===== config.mk =====
export PLATFORM = asap7
export DESIGN_NAME = cfa_window_buffer
export DESIGN_NICKNAME = d
export VERILOG_FILES = /design/src/rtl/cfa_buf_pkg.sv /design/src/rtl/cfa_line_ram.sv /design/src/rtl/cfa_window_buffer.sv
export SDC_FILE = /design/constraint.sdc
export NUM_CORES = 1
export LEC_CHECK = 0
export BUFFER_PORTS_ARGS = -buffer_cell BUFx2_ASAP7_75t_R
export CAP_MARGIN = 10
export CORE_MARGIN = 1
export CORE_UTILIZATION = 55
export CORNER = BC
export DETAILED_ROUTE_END_ITERATION = 10
export PLACE_DENSITY_LB_ADDON = 0.1
export SYNTH_ARGS = -nofsm -noshare
export SYNTH_HDL_FRONTEND = slang
export SYNTH_SLANG_ARGS = --single-unit

===== constraint.sdc =====
# times in ps, capacitances in fF
create_clock -name clk -period 260 [get_ports clk]
set_input_delay 26 -clock clk [delete_from_list [all_inputs] [get_ports clk]]
set_output_delay 26 -clock clk [all_outputs]
set_load 10 [all_outputs]

===== src/rtl/cfa_buf_pkg.sv =====
// Shared helpers for the CFA window buffer: width math, window tap slicing and Bayer phase codes.
package cfa_buf_pkg;

  // Bayer phase of a pixel for an RGGB mosaic, encoded as {row[0], col[0]}
  typedef enum logic [1:0] {
    PH_R  = 2'b00,
    PH_GR = 2'b01,
    PH_GB = 2'b10,
    PH_B  = 2'b11
  } cfa_phase_e;

  // Address width for a store of v entries (never less than one bit)
  function automatic int unsigned clog2(input int unsigned v);
    int unsigned r;
    r = 0;
    for (int unsigned x = 1; x < v; x = x << 1) begin
      r++;
    end
    return (r == 0) ? 1 : r;
  endfunction

  // LSB position of window tap (r,c) inside the flattened window bus
  function automatic int unsigned tap_lsb(input int r, input int c,
                                          input int unsigned win, input int unsigned pix_w);
    return (int'(r) * int'(win) + int'(c)) * int'(pix_w);
  endfunction

  function automatic cfa_phase_e phase_of(input logic row_lsb, input logic col_lsb);
    return cfa_phase_e'({row_lsb, col_lsb});
  endfunction

endpackage


===== src/rtl/cfa_line_ram.sv =====
// One circular line of pixels, addressed by column; read is combinational so the
// old pixel is available in the same cycle it gets overwritten.
module cfa_line_ram
  import cfa_buf_pkg::*;
#(
  parameter int unsigned DEPTH = 8,
  parameter int unsigned W     = 4
) (
  input  logic                     clk,
  input  logic                     en,
  input  logic [clog2(DEPTH)-1:0]  addr,
  input  logic [W-1:0]             wdata,
  output logic [W-1:0]             rdata
);

  logic [W-1:0] mem [DEPTH];

  assign rdata = mem[addr];

  // Contents are don't-care after reset; no reset on the storage array
  always_ff @(posedge clk) begin
    if (en) begin
      mem[addr] <= wdata;
    end
  end

endmodule


===== src/rtl/cfa_window_buffer.sv =====
// Line buffer and WIN x WIN sliding-window generator for the CFA demosaic path.
// Optional BORDER_PAD_EN: every pixel yields a window, out-of-image taps read as zero.
module cfa_window_buffer
  import cfa_buf_pkg::*;
#(
  parameter int unsigned PIX_W = 4,
  parameter int unsigned IMG_W = 8,
  parameter int unsigned IMG_H = 6,
  parameter int unsigned WIN   = 3
) (
  input  logic                      clk,
  input  logic                      rst,
  input  logic                      en,
  input  logic                      sof,
  input  logic [PIX_W-1:0]          d_in,
  output logic [WIN*WIN*PIX_W-1:0]  win_data,
  output logic                      win_valid,
  output logic [1:0]                cfa_phase,
  output logic                      eof
);

  localparam int unsigned COL_W    = clog2(IMG_W);
  localparam int unsigned ROW_W    = clog2(IMG_H);
  localparam int unsigned NLINE    = WIN - 1;
  localparam int unsigned WIN_BITS = WIN * WIN * PIX_W;
  localparam logic [COL_W-1:0] COL_LAST = COL_W'(IMG_W - 1);
  localparam logic [ROW_W-1:0] ROW_LAST = ROW_W'(IMG_H - 1);

  logic [ROW_W-1:0] row_q, cur_row, row_d;
  logic [COL_W-1:0] col_q, cur_col, col_d;
  logic             line_end, frame_end;

  logic [NLINE-1:0][PIX_W-1:0] line_rd;
  logic [NLINE-1:0][PIX_W-1:0] line_wr;
  logic [WIN-1:0][PIX_W-1:0]   col_pix;

  logic [WIN_BITS-1:0] shift_q, shift_d, mask_d;
  logic                valid_d;

  // Position of the pixel being accepted; sof re-syncs it to (0,0)
  always_comb begin
    cur_row   = sof ? '0 : row_q;
    cur_col   = sof ? '0 : col_q;
    line_end  = (cur_col == COL_LAST);
    frame_end = line_end && (cur_row == ROW_LAST);
    col_d     = line_end ? '0 : cur_col + COL_W'(1);
    row_d     = cur_row;
    if (frame_end) begin
      row_d = '0;
    end else if (line_end) begin
      row_d = cur_row + ROW_W'(1);
    end
  end

  // Line k holds row-1-k; each line's evicted pixel cascades into the next older line
  for (genvar k = 0; k < NLINE; k++) begin : g_line
    if (k == 0) begin : g_first
      assign line_wr[k] = d_in;
    end else begin : g_chain
      assign line_wr[k] = line_rd[k-1];
    end

    cfa_line_ram #(
      .DEPTH (IMG_W),
      .W     (PIX_W)
    ) u_ram (
      .clk   (clk),
      .en    (en),
      .addr  (cur_col),
      .wdata (line_wr[k]),
      .rdata (line_rd[k])
    );
  end

  // Newest window column, window row 0 = oldest line
  for (genvar r = 0; r < WIN; r++) begin : g_col
    if (r == WIN - 1) begin : g_new
      assign col_pix[r] = d_in;
    end else begin : g_old
      assign col_pix[r] = line_rd[WIN-2-r];
    end
  end

  // Shift every window row one column left and append the new column on the right
  always_comb begin
    shift_d = shift_q;
    for (int r = 0; r < WIN; r++) begin
      for (int c = 0; c < WIN - 1; c++) begin
        shift_d[tap_lsb(r, c, WIN, PIX_W) +: PIX_W] = shift_q[tap_lsb(r, c + 1, WIN, PIX_W) +: PIX_W];
      end
      shift_d[tap_lsb(r, WIN - 1, WIN, PIX_W) +: PIX_W] = col_pix[r];
    end
  end

`ifdef BORDER_PAD_EN
  // Taps above or left of the image read as zero, so stale wrap data never leaks out
  always_comb begin
    mask_d  = shift_d;
    valid_d = 1'b1;
    for (int r = 0; r < WIN; r++) begin
      for (int c = 0; c < WIN; c++) begin
        if ((int'(cur_row) < int'(WIN) - 1 - r) || (int'(cur_col) < int'(WIN) - 1 - c)) begin
          mask_d[tap_lsb(r, c, WIN, PIX_W) +: PIX_W] = PIX_W'(0);
        end
      end
    end
  end
`else
  localparam logic [COL_W-1:0] COL_EDGE = COL_W'(WIN - 1);
  localparam logic [ROW_W-1:0] ROW_EDGE = ROW_W'(WIN - 1);

  // Only windows lying fully inside the current frame are flagged valid
  always_comb begin
    mask_d  = shift_d;
    valid_d = (cur_row >= ROW_EDGE) && (cur_col >= COL_EDGE);
  end
`endif

  always_ff @(posedge clk or negedge rst) begin
    if (!rst) begin
      row_q     <= '0;
      col_q     <= '0;
      shift_q   <= '0;
      win_data  <= '0;
      win_valid <= 1'b0;
      cfa_phase <= 2'b00;
      eof       <= 1'b0;
    end else begin
      win_valid <= en && valid_d;
      eof       <= en && frame_end;
      if (en) begin
        row_q     <= row_d;
        col_q     <= col_d;
        shift_q   <= shift_d;
        win_data  <= mask_d;
        cfa_phase <= phase_of(cur_row[0], cur_col[0]);
      end
    end
  end

endmodule


===== asap7_excerpts/config.mk =====
# Excerpt of asap7/config.mk
# The design's config.mk overrides what is set with ?=.
export DONT_USE_CELLS          = *x1p*_ASAP7* *xp*_ASAP7*
export DONT_USE_CELLS          += SDF* ICG*
export MIN_ROUTING_LAYER       ?= M2
export MIN_CLK_ROUTING_LAYER   ?= M4
export MAX_ROUTING_LAYER       ?= M7

===== asap7_excerpts/tech.lef =====
# Excerpt of asap7/lef/asap7_tech_1x_201209.lef
LAYER M2
  TYPE ROUTING ;
  DIRECTION HORIZONTAL ;
  WIDTH 0.018 ;
  PITCH 0.045 0.036 ;
END M2
LAYER M3
  TYPE ROUTING ;
  DIRECTION VERTICAL ;
  PITCH 0.036 ;
  WIDTH 0.018 ;
END M3
LAYER M4
  TYPE ROUTING ;
  DIRECTION HORIZONTAL ;
  PITCH 0.048 ;
  WIDTH 0.024 ;
END M4
LAYER M5
  TYPE ROUTING ;
  DIRECTION VERTICAL ;
  PITCH 0.048 ;
  WIDTH 0.024 ;
END M5
LAYER M6
  TYPE ROUTING ;
  DIRECTION HORIZONTAL ;
  PITCH 0.064 ;
  WIDTH 0.032 ;
END M6
LAYER M7
  TYPE ROUTING ;
  DIRECTION VERTICAL ;
  PITCH 0.064 ;
  WIDTH 0.032 ;
  TYPE ROUTING ;
  DIRECTION VERTICAL ;
END M7
# Excerpt of asap7/lef/asap7sc7p5t_28_R_1x_220121a.lef
SITE asap7sc7p5t
  CLASS CORE ;
  SIZE 0.054 BY 0.270 ;
END asap7sc7p5t

===== asap7_excerpts/setRC.tcl =====
# Excerpt of asap7/setRC.tcl
# Resistance in kohm and capacitance in fF, per um of wire. Final timing uses extracted values instead.
set_layer_rc -layer M2 -resistance 4.62311E-02 -capacitance 1.84542E-01
set_layer_rc -layer M3 -resistance 3.63251E-02 -capacitance 1.53955E-01
set_layer_rc -layer M4 -resistance 2.03083E-02 -capacitance 1.89434E-01
set_layer_rc -layer M5 -resistance 1.93005E-02 -capacitance 1.71593E-01
set_layer_rc -layer M6 -resistance 1.18619E-02 -capacitance 1.76146E-01
set_layer_rc -layer M7 -resistance 1.25311E-02 -capacitance 1.47030E-01
set_wire_rc -signal -resistance 3.23151E-02 -capacitance 1.73323E-01
set_wire_rc -clock -resistance 5.13971E-02 -capacitance 1.44549E-01

===== asap7_excerpts/cells.lib =====
/* An excerpt, not the whole library; the values are those that the flow read. It holds, for a
   selection of cell families, the type with the most total area after synthesis (run 1). Some cells
   of the worst setup path after layout (run 1) are included. Some of that path's arcs have their
   delay table, with only the index points near the path's slews and loads. Where several tables fit
   an arc's edges, the slowest sets its delay; tables that set no delay on this path are left out.
   Further tables are examples, with their first few index points only. Units and nominal
   conditions, the same in each file, are given once. Other cells, attributes and tables are
   omitted. */
/* asap7/lib/NLDM/asap7sc7p5t_INVBUF_RVT_FF_nldm_220122.lib.gz */
library (asap7sc7p5t_INVBUF_RVT_FF_nldm_211120) {
  delay_model : table_lookup;
  capacitive_load_unit (1,ff);
  leakage_power_unit : "1pW";
  time_unit : "1ps";
  voltage_unit : "1V";
  input_threshold_pct_fall : 50;
  input_threshold_pct_rise : 50;
  nom_temperature : 0;
  nom_voltage : 0.77;
  output_threshold_pct_fall : 50;
  output_threshold_pct_rise : 50;
  slew_lower_threshold_pct_fall : 10;
  slew_lower_threshold_pct_rise : 10;
  slew_upper_threshold_pct_fall : 90;
  slew_upper_threshold_pct_rise : 90;
  operating_conditions (PVT_0P77V_0C) {
    process : 1;
    temperature : 0;
    voltage : 0.77;
  }
  lu_table_template (delay_template_7x7_x1) {
    variable_1 : input_net_transition;
    variable_2 : total_output_net_capacitance;
  }
  cell (BUFx3_ASAP7_75t_R) {
    area : 0.08748;
    pin (Y) {
      direction : output;
      function : "A";
      max_capacitance : 92.16;
      timing () {
        related_pin : "A";
        timing_sense : positive_unate;
        timing_type : combinational;
        cell_fall (delay_template_7x7_x1) {
          index_1 ("20, 40, 80");
          index_2 ("2.88, 5.76, 11.52");
          values ( \
            "18.4813, 21.196, 26.0084", \
            "23.1935, 26.0286, 30.9357", \
            "29.7985, 32.795, 37.8172" \
          );
        }
      }
    }
    pin (A) {
      direction : input;
      capacitance : 0.693513;
    }
  }
}
/* asap7/lib/NLDM/asap7sc7p5t_OA_RVT_FF_nldm_211120.lib.gz */
library (asap7sc7p5t_OA_RVT_FF_nldm_211120) {
  lu_table_template (delay_template_7x7_x1) {
    variable_1 : input_net_transition;
    variable_2 : total_output_net_capacitance;
  }
  cell (OA21x2_ASAP7_75t_R) {
    area : 0.10206;
    leakage_power () {
      value : 118.393;
    }
    pin (Y) {
      direction : output;
      function : "(A1 * B) + (A2 * B)";
      max_capacitance : 92.16;
      timing () {
        related_pin : "B";
        timing_sense : positive_unate;
        timing_type : combinational;
        when : "(A1 * !A2)";
        cell_rise (delay_template_7x7_x1) {
          index_1 ("20, 40");
          index_2 ("1.44, 2.88, 5.76");
          values ( \
            "18.9316, 21.4773, 25.8598", \
            "21.713, 24.3251, 28.7729" \
          );
        }
      }
    }
    pin (A1) {
      direction : input;
      capacitance : 0.618357;
    }
    pin (A2) {
      direction : input;
      capacitance : 0.64849;
    }
    pin (B) {
      direction : input;
      capacitance : 0.636321;
    }
  }
}
/* asap7/lib/NLDM/asap7sc7p5t_SIMPLE_RVT_FF_nldm_211120.lib.gz */
library (asap7sc7p5t_SIMPLE_RVT_FF_nldm_250407) {
  lu_table_template (delay_template_7x7) {
    variable_1 : input_net_transition;
    variable_2 : total_output_net_capacitance;
  }
  power_lut_template (power_template_7x7) {
    variable_1 : input_transition_time;
    variable_2 : total_output_net_capacitance;
  }
  cell (NAND2x1_ASAP7_75t_R) {
    area : 0.08748;
    cell_leakage_power : 73.0228;
    leakage_power () {
      value : 73.0228;
    }
    pin (Y) {
      direction : output;
      function : "(!A) + (!B)";
      max_capacitance : 46.08;
      timing () {
        related_pin : "B";
        timing_sense : negative_unate;
        timing_type : combinational;
        cell_rise (delay_template_7x7) {
          index_1 ("40, 80, 160");
          index_2 ("0.72, 1.44");
          values ( \
            "13.3297, 16.99", \
            "18.2496, 23.0692", \
            "25.8527, 32.0535" \
          );
        }
      }
      internal_power () {
        related_pin : "B";
        rise_power (power_template_7x7) {
          index_1 ("5, 10");
          index_2 ("0.72, 1.44");
          values ( \
            "0.258992, 0.283162", \
            "0.236216, 0.257186" \
          );
        }
      }
    }
    pin (A) {
      direction : input;
      capacitance : 1.07898;
    }
    pin (B) {
      direction : input;
      capacitance : 1.08055;
    }
  }
  cell (NOR2x2_ASAP7_75t_R) {
    area : 0.1458;
    pin (Y) {
      direction : output;
      function : "(!A * !B)";
      max_capacitance : 92.16;
      timing () {
        related_pin : "A";
        timing_sense : negative_unate;
        timing_type : combinational;
        cell_fall (delay_template_7x7) {
          index_1 ("40, 80, 160");
          index_2 ("2.88, 5.76");
          values ( \
            "16.8085, 21.8272", \
            "21.8517, 28.4557", \
            "28.6913, 37.2894" \
          );
        }
      }
    }
    pin (A) {
      direction : input;
      capacitance : 2.10831;
    }
    pin (B) {
      direction : input;
      capacitance : 2.22658;
    }
  }
}
/* asap7/lib/NLDM/asap7sc7p5t_SEQ_RVT_FF_nldm_220123.lib */
library (asap7sc7p5t_SEQ_RVT_FF_nldm_220123) {
  lu_table_template (delay_template_7x7) {
    variable_1 : input_net_transition;
    variable_2 : total_output_net_capacitance;
  }
  power_lut_template (passive_power_template_7x1) {
    variable_1 : input_transition_time;
  }
  cell (DFFASRHQNx1_ASAP7_75t_R) {
    area : 0.37908;
    pin (QN) {
      direction : output;
      function : "IQN";
      max_capacitance : 46.08;
      timing () {
        related_pin : "CLK";
        timing_sense : non_unate;
        timing_type : rising_edge;
        cell_rise (delay_template_7x7) {
          index_1 ("20, 40");
          index_2 ("5.76, 11.52, 23.04");
          values ( \
            "60.2201, 76.7139, 107.432", \
            "64.1477, 80.6348, 111.372" \
          );
        }
      }
    }
    pin (CLK) {
      direction : input;
      capacitance : 0.503152;
    }
    pin (D) {
      direction : input;
      capacitance : 0.623429;
    }
    pin (RESETN) {
      direction : input;
      capacitance : 0.802909;
    }
    pin (SETN) {
      direction : input;
      capacitance : 1.16446;
    }
    ff (IQN,IQNN) {
      clear : "!SETN";
      clocked_on : "CLK";
      next_state : "!D";
      preset : "!RESETN";
    }
  }
  cell (DFFHQNx1_ASAP7_75t_R) {
    area : 0.2916;
    leakage_power () {
      value : 150.698;
    }
    pin (QN) {
      direction : output;
      function : "IQN";
      max_capacitance : 46.08;
    }
    pin (CLK) {
      direction : input;
      capacitance : 0.52201;
      internal_power () {
        when : "(!D * !QN)";
        fall_power (passive_power_template_7x1) {
          index_1 ("5, 10, 20");
          values ( \
            "0.729938, 0.724046, 0.718802" \
          );
        }
      }
    }
    pin (D) {
      direction : input;
      capacitance : 0.62135;
    }
    ff (IQN,IQNN) {
      clocked_on : "CLK";
      next_state : "!D";
    }
  }
}

* Cells and area after synthesis (run 1), for the excerpt's cell types *
instances and area
  library cell      count  area of all instances (um^2)
  DFFHQNx1          64     18.662
  DFFASRHQNx1       46     17.438
  NAND2x1           90     7.873
  OA21x2            76     7.757
  BUFx3             12     1.050
  NOR2x2            3      0.437
  other types (27)  240    20.937
  total             531    74.154

* Slew, load and delay along the final worst setup path (run 1) *
With extracted wires. A load is pins plus wire; the timer also models wire resistance, so a delay can differ from the table's value at that load.

start of the path
  path kind = register to register
  launch clock arrival = 49.0 ps

arc by arc
  library cell  pins       edge in and out  input wire delay (ps)  input transition (ps)  output load (fF)  cell delay (ps)  arrival at the output (ps)
  DFFASRHQNx1   CLK to QN  rise to rise     0.0                    22.3                   11.40             76.0             125.0
  NOR2x2        A to Y     rise to fall     1.2                    78.3                   3.69              23.4             149.7
  BUFx3         A to Y     fall to fall     0.2                    27.1                   11.36             25.9             175.8
  OR3x1         B to Y     fall to fall     1.5                    25.0                   16.15             60.5             237.8
  NAND2x1       B to Y     fall to rise     3.3                    90.0                   0.97              20.9             262.0
  OA21x2        B to Y     rise to rise     0.1                    23.1                   0.69              18.0             280.2

at the end point
  data arrival time = 280.2 ps
  data required time = 304.6 ps
  setup slack = 24.4 ps

==> results.cfg, run 1 <==
[layout]
antenna_cells = 0
regArea_um2 = 36.1
finalNonFillerCells = 699
postLayoutCellArea_um2 = 81.9
fin_util_pct = 62.5
multiInputGateArea_um2 = 32.2
syn_to_final_growth_pct = 10.4
fill_cells = 704
drive_gt1_share_pct = 32.5
num-nets-final = 618

[sta]
setup_violations = 0
fin_crit_sh_pct = 90.6
fin_skew_ps = 3.62
rsz0062_at_grt = no
drv_slew = 0
finalSetupTns_ps = 0
fmax_mhz = 4240
worst_slack_ps = 24.4
hold_viol_final = 0
period_needed_ps = 236
tightest_slew_ps = 154
slew-limit-headroom_pct = 51.9

[job]
maxCapViolCount = 0

[placement]
port_buffers = 47
dp.cells = 679
dp_hpwl_um = 970
pre_cts_ws_ps = 24.4
dpl_cell_area_um2 = 79.5
routabilityCongestion = 0.550

[pwr]
p_leak_nw = 44.3
ir_worst_vdd_mv = 11.1
power_density_nw_per_um2 = 33700

[clocking]
ctsHtreeMaxLevel = 3
postCtsResizedCells = 0
ctsLongestPathBuffers = 2
cts_made_buffers = 9
cts_tree = done
root_buffer = BUFx4
cts_sinks = 110
clk_latency_ps = 50
clk_pin_slew_ps = 24

[global_routing]
grt_start_max_net_pins = 47
grt_pass1_wl_um = 2200
grt_pass1_vias = 4410
gr-total-overflow = 0
grt_use_total_pct = 9.46

[drt]
wire_per_inst_um = 1.94
drc = 0
drtAntennaViolNets = 0
dr_total_vias = 4704
vias_per_cell = 6.73
detail_route.first_pass.iterations = 3
first_iter_violations = 138
totalWireLength_um = 1360

[yosys]
syn_area_um2 = 74.2
postSynthCellCount = 531
avgSynthCellArea_um2 = 0.140
synth_top_area_share_pct = 25.2
synth_cell_types = 33
synth-seq-area-share_pct = 48.7
yosysTopAreaCell = DFFHQNx1
yosysWarnings = 2
synth.area.top_cells = DFFHQNx1 25%, DFFASRHQNx1 24%, NAND2x1 11%
ys_ff_latch = 110

[critical_path]
path_class = flip-flop to flip-flop
crit_path_start_kind = flip-flop
worstPathRequired_ps = 305
cp_data_arrival_time_ps = 280
path_max_fanout = 16
endpoint_kind = flip-flop

[floorplanning]
num_rows = 42
core_um2 = 131
start_util_pct = 56.6
fp.dieArea_um2 = 185
die_h_um = 13.6
fp.dieW_um = 13.6
ios = 48

[hold_path]
min_path_type = input port to asynchronous set/reset pin

[outcome]
status = complete, no violations
-- flip-flops by register name, summed over array words and instances (netlist names) --
| name | cells |
|---|---|
| cfa_phase | 2 |
| col_q | 3 |
| eof | 1 |
| g_line.u_ram.mem | 64 |
| row_q | 3 |
| win_data | 36 |
| win_valid | 1 |
-- cell usage in the layout (no fill, tap or decap), types with 10 or more instances in the layout --
cell,n
OA211x2,10
OR3x1,11
NOR2x1,26
INVx1,52
OA21x2,76
AO21x1,38
NAND2x1,90
AND2x2,18
DFFHQNx1,64
TIEHIx1,46
BUFx2,52
DFFASRHQNx1,46
-- stage by stage --
step	power (mW)	hold WS [ps]
finish	2.76	0.604
global route	2.83	0.513
CTS	2.76	0.0253
detailed placement	2.38	38.4
global placement	2.37	38.3
floorplan	2.23	9.10
-- synthesized netlist by cell type, drive strengths merged --
cell type   n
NAND2      92
OA21       76
DFFHQN     64
INV        53
DFFASRHQN  46
AO21       38
BUF        38
NOR2       29
AND2       18
OR3        11
OA211      10
OR4         9
AND4        8
OAI21       8
OAI22       6
OR2         6
AND3        4
OA22        4
AO221       3
AO22        2
AOI21       2
AO32        1
AOI211      1
AOI22       1
TIEHI       1
-- where the power goes --
group	internal, mW	leakage, nW	switching, mW
registers	1.03	14.7	0.203
clock network	0.194	1.70	0.204
logic	0.514	27.9	0.615
-- layer usage --
layer | global-route usage [%] | vias up | share of wire [%] | routed length, um
M7 | 0 | - | 0 | 0
M6 | 0 | 0 | 0 | 0
M5 | 2.93 | 0 | 2.2 | 30
M1 | - | 1849 | - | -
M3 | 18.2 | 241 | 48 | 645
M2 | 23.5 | 2580 | 41 | 552
M4 | 1.92 | 34 | 9.4 | 127
-- critical path: stages, from the launching register on --
cell	delay, ps
DFFASRHQNx1	76
NOR2x2	23
BUFx3	26
OR3x1	61
NAND2x1	21
OA21x2	18
-- kinds of logic (layout without fill, tap and decap cells) --
| kind of cell | Yosys count | in the layout | share of synthesized area, % |
|---|---|---|---|
| simple gates | 177 | 177 | 21.8 |
| compound gates | 152 | 152 | 21.6 |
| flops | 110 | 110 | 48.7 |
| other cells | 1 | 46 | 0.0590 |
| buf+inv | 91 | 130 | 7.88 |
-- worst paths after layout --
check	from	to	slack, ps	depth (start not counted)
setup / recovery	col_q[0]$_DFFE_PN0P_	g_line[0].u_ram.mem[6][1]$_DFFE_PP_	24	5
hold / removal	rst	win_data[3]$_DFFE_PN0P_	0.6	1
setup reg to reg	col_q[0]$_DFFE_PN0P_	g_line[0].u_ram.mem[6][1]$_DFFE_PP_	24	5
hold reg to reg	cfa_phase[0]$_DFFE_PN0P_	cfa_phase[0]$_DFFE_PN0P_	39	1
max in group asynchronous	rst	win_data[33]$_DFFE_PN0P_	225	1
min in group clk	d_in[1]	g_line[0].u_ram.mem[7][1]$_DFFE_PP_	12	3
-- repair_timing --
action	CTS	global route
setup buffers	0	0
hold buffers	3	1
hold endpoints to repair	19	6
-- final cells by class --
| type | instances | share of cell area, % |
|---|---|---|
| clock buffers | 15 | 2.42 |
| clock inverters | 1 | 0.0890 |
| inverters | 53 | 2.87 |
| multi-input cells | 329 | 39.3 |
| flip-flops and latches | 110 | 44.1 |
| well taps | 84 | 2.99 |
| tie cells | 46 | 2.46 |
| repair buffers | 61 | 5.82 |
(Power assumes the default switching activity.)
==> inputs of run 2 (changes only) <==
==> constraint.sdc (replaced) <==
# times in ps, capacitances in fF
create_clock -name clk -period 260 [get_ports clk]
set_input_delay 52 -clock clk [delete_from_list [all_inputs] [get_ports clk]]
set_output_delay 52 -clock clk [all_outputs]
set_load 10 [all_outputs]
==> run 2 against run 1 <==
  * Global-route usage fell by 0.24 points
  * Largest power group unchanged
  * Sequential cell count unchanged
  * Clock power rose by 7.3%
  * Critical endpoint is now win_data[23]$_DFFE_PN0P_
  * Fmax grew 4.9%
==> results.cfg, run 2 (synthesis gave the netlist of run 1 again) <==
[drt]
wire_per_inst_um = 1.91
dr_total_vias = 4757
vias_per_cell = 6.82
drtAntennaViolNets = 0
totalWireLength_um = 1330
drc = 0
first_iter_violations = 75
detail_route.first_pass.iterations = 4

[global_routing]
grt-busiest-layer = M2
m2_usage_pct = 22.4
grt_start_max_net_pins = 55
grt_pass1_vias = 4320
grtUsagem4_pct = 2.16
grt_use_m3_pct = 18.0
grt_use_total_pct = 9.22
grt_pass1_wl_um = 2150
gr-total-overflow = 0

[sta]
holdWs_ps = 26.0
finalSetupTns_ps = 0
tightest_slew_ps = 152
worst_slack_ps = 35.4
fin_skew_ps = 3.68
fmax_mhz = 4450
drv_slew = 0
period_needed_ps = 225
rsz0062_at_grt = no
fin_crit_sh_pct = 86.4
slew-limit-headroom_pct = 52.5
setup_violations = 0
hold_viol_final = 0

[floorplanning]
die_h_um = 13.6
core_um2 = 131
ios = 48
fp.dieArea_um2 = 185
fp.dieW_um = 13.6
start_util_pct = 56.6
num_rows = 42

[layout]
top_register = g_line.u_ram.mem
drive_gt1_share_pct = 32.3
antenna_cells = 0
largest_register_ffs = 64
fill_cells = 694
syn_to_final_growth_pct = 10.6
num-nets-final = 616
finalNonFillerCells = 697
largest_registers = g_line.u_ram.mem x64, win_data x36
mostFrequentLayoutCells = 90 x NAND2x1, 76 x OA21x2, 64 x DFFHQNx1
final_common_cell = NAND2x1

[critical_path]
slowest_stage = DFFASRHQNx1
cp_common_cell = AO21x1
cp_data_arrival_time_ps = 262
max_stage_delay_ps = 45
path_class = flip-flop to flip-flop
endpoint_kind = flip-flop
crit_path_start_kind = flip-flop
worstPathRequired_ps = 297
path_max_fanout = 27
crit_chain = BUFx6f > INVx3 > AO21x1 > AO32x1 > AOI211x1 > AO21x1

[placement]
routabilityCongestion = 0.565
dp.cells = 681
pre_cts_ws_ps = 30.6
dp_hpwl_um = 949
port_buffers = 47

[clocking]
cts_made_buffers = 9
clk_pin_slew_ps = 23
root_buffer = BUFx4
clk_latency_ps = 51
ctsHtreeMaxLevel = 3
cts_tree = done
cts_sinks = 110
postCtsSetupRepairBufs = 0
ctsLongestPathBuffers = 2
postCtsResizedCells = 0
hold_buffers = 0

[job]
maxCapViolCount = 0

[pwr]
ir_worst_vdd_mv = 9.49
p_leak_nw = 44.8
p_total_mw = 2.79
power_density_nw_per_um2 = 34000

[hold_path]
min_path_type = input port to flip-flop

[outcome]
status = complete, no violations
==> run 2: changes by cell type in the layout (fill, tap and decap cells not counted) <==
cell / before / now
BUFx2: 52 / 47
BUFx3: 7 / 9
BUFx12: 3 / 4
BUFx4f: 1 / 2
INVx3: 2 / 1
==> run 2: layer usage <==
| layer | share of wire (%) | routed length [um] | vias to the layer above |
|---|---|---|---|
| M7 | 0 | 0 | - |
| M6 | 0 | 0 | 0 |
| M5 | 2.4 | 32 | 0 |
| M4 | 8.5 | 113 | 30 |
| M3 | 48 | 634 | 259 |
| M2 | 41 | 553 | 2623 |
| M1 | - | - | 1845 |
==> run 2: per-stage QoR <==
step	cell area (um^2)	util (%)
2_1_floorplan	76.1	-
3_3_place_gp	79.7	60.8
3_5_place_dp	79.7	60.8
4_1_cts	82.0	62.6
5_1_grt	82.0	62.6
6_report	82.0	62.6
==> run 2: area by class of cell <==
class / count / area, um^2 / share of cell area [%]
inverters: 53 / 2.35 / 2.86
tie cells: 46 / 2.01 / 2.45
multi-input cells: 329 / 32.2 / 39.2
clock buffers: 16 / 2.26 / 2.76
well taps: 84 / 2.45 / 2.99
repair buffers: 59 / 4.65 / 5.67
flip-flops and latches: 110 / 36.1 / 44.0
==> run 2: worst max-delay path, delay by kind of cell (launching register included) <==
kind,cells,cell delay (ps)
buffers and inverters,2,49
flip-flops,1,45
AO/OA/AOI/OAI,4,105
==> run 2: worst paths after layout <==
kind                                          startpoint                                   to  slack (ps)  cells past startpoint
max in group asynchronous                            rst             win_data[35]$_DFFE_PN0P_         201                      1
worst max register to register      col_q[0]$_DFFE_PN0P_             win_data[23]$_DFFE_PN0P_          35                      6
worst min-delay path                             d_in[2]  g_line[0].u_ram.mem[5][2]$_DFFE_PP_          26                      2
worst max-delay path                col_q[0]$_DFFE_PN0P_             win_data[23]$_DFFE_PN0P_          35                      6
worst min register to register  cfa_phase[0]$_DFFE_PN0P_             cfa_phase[0]$_DFFE_PN0P_          38                      1
min in group asynchronous                            rst             win_data[13]$_DFFE_PN0P_          27                      1
==> run 2: where the power goes <==
group          switching (mW)  internal, mW
logic                   0.623         0.515
registers               0.194          1.03
clock network           0.205         0.222
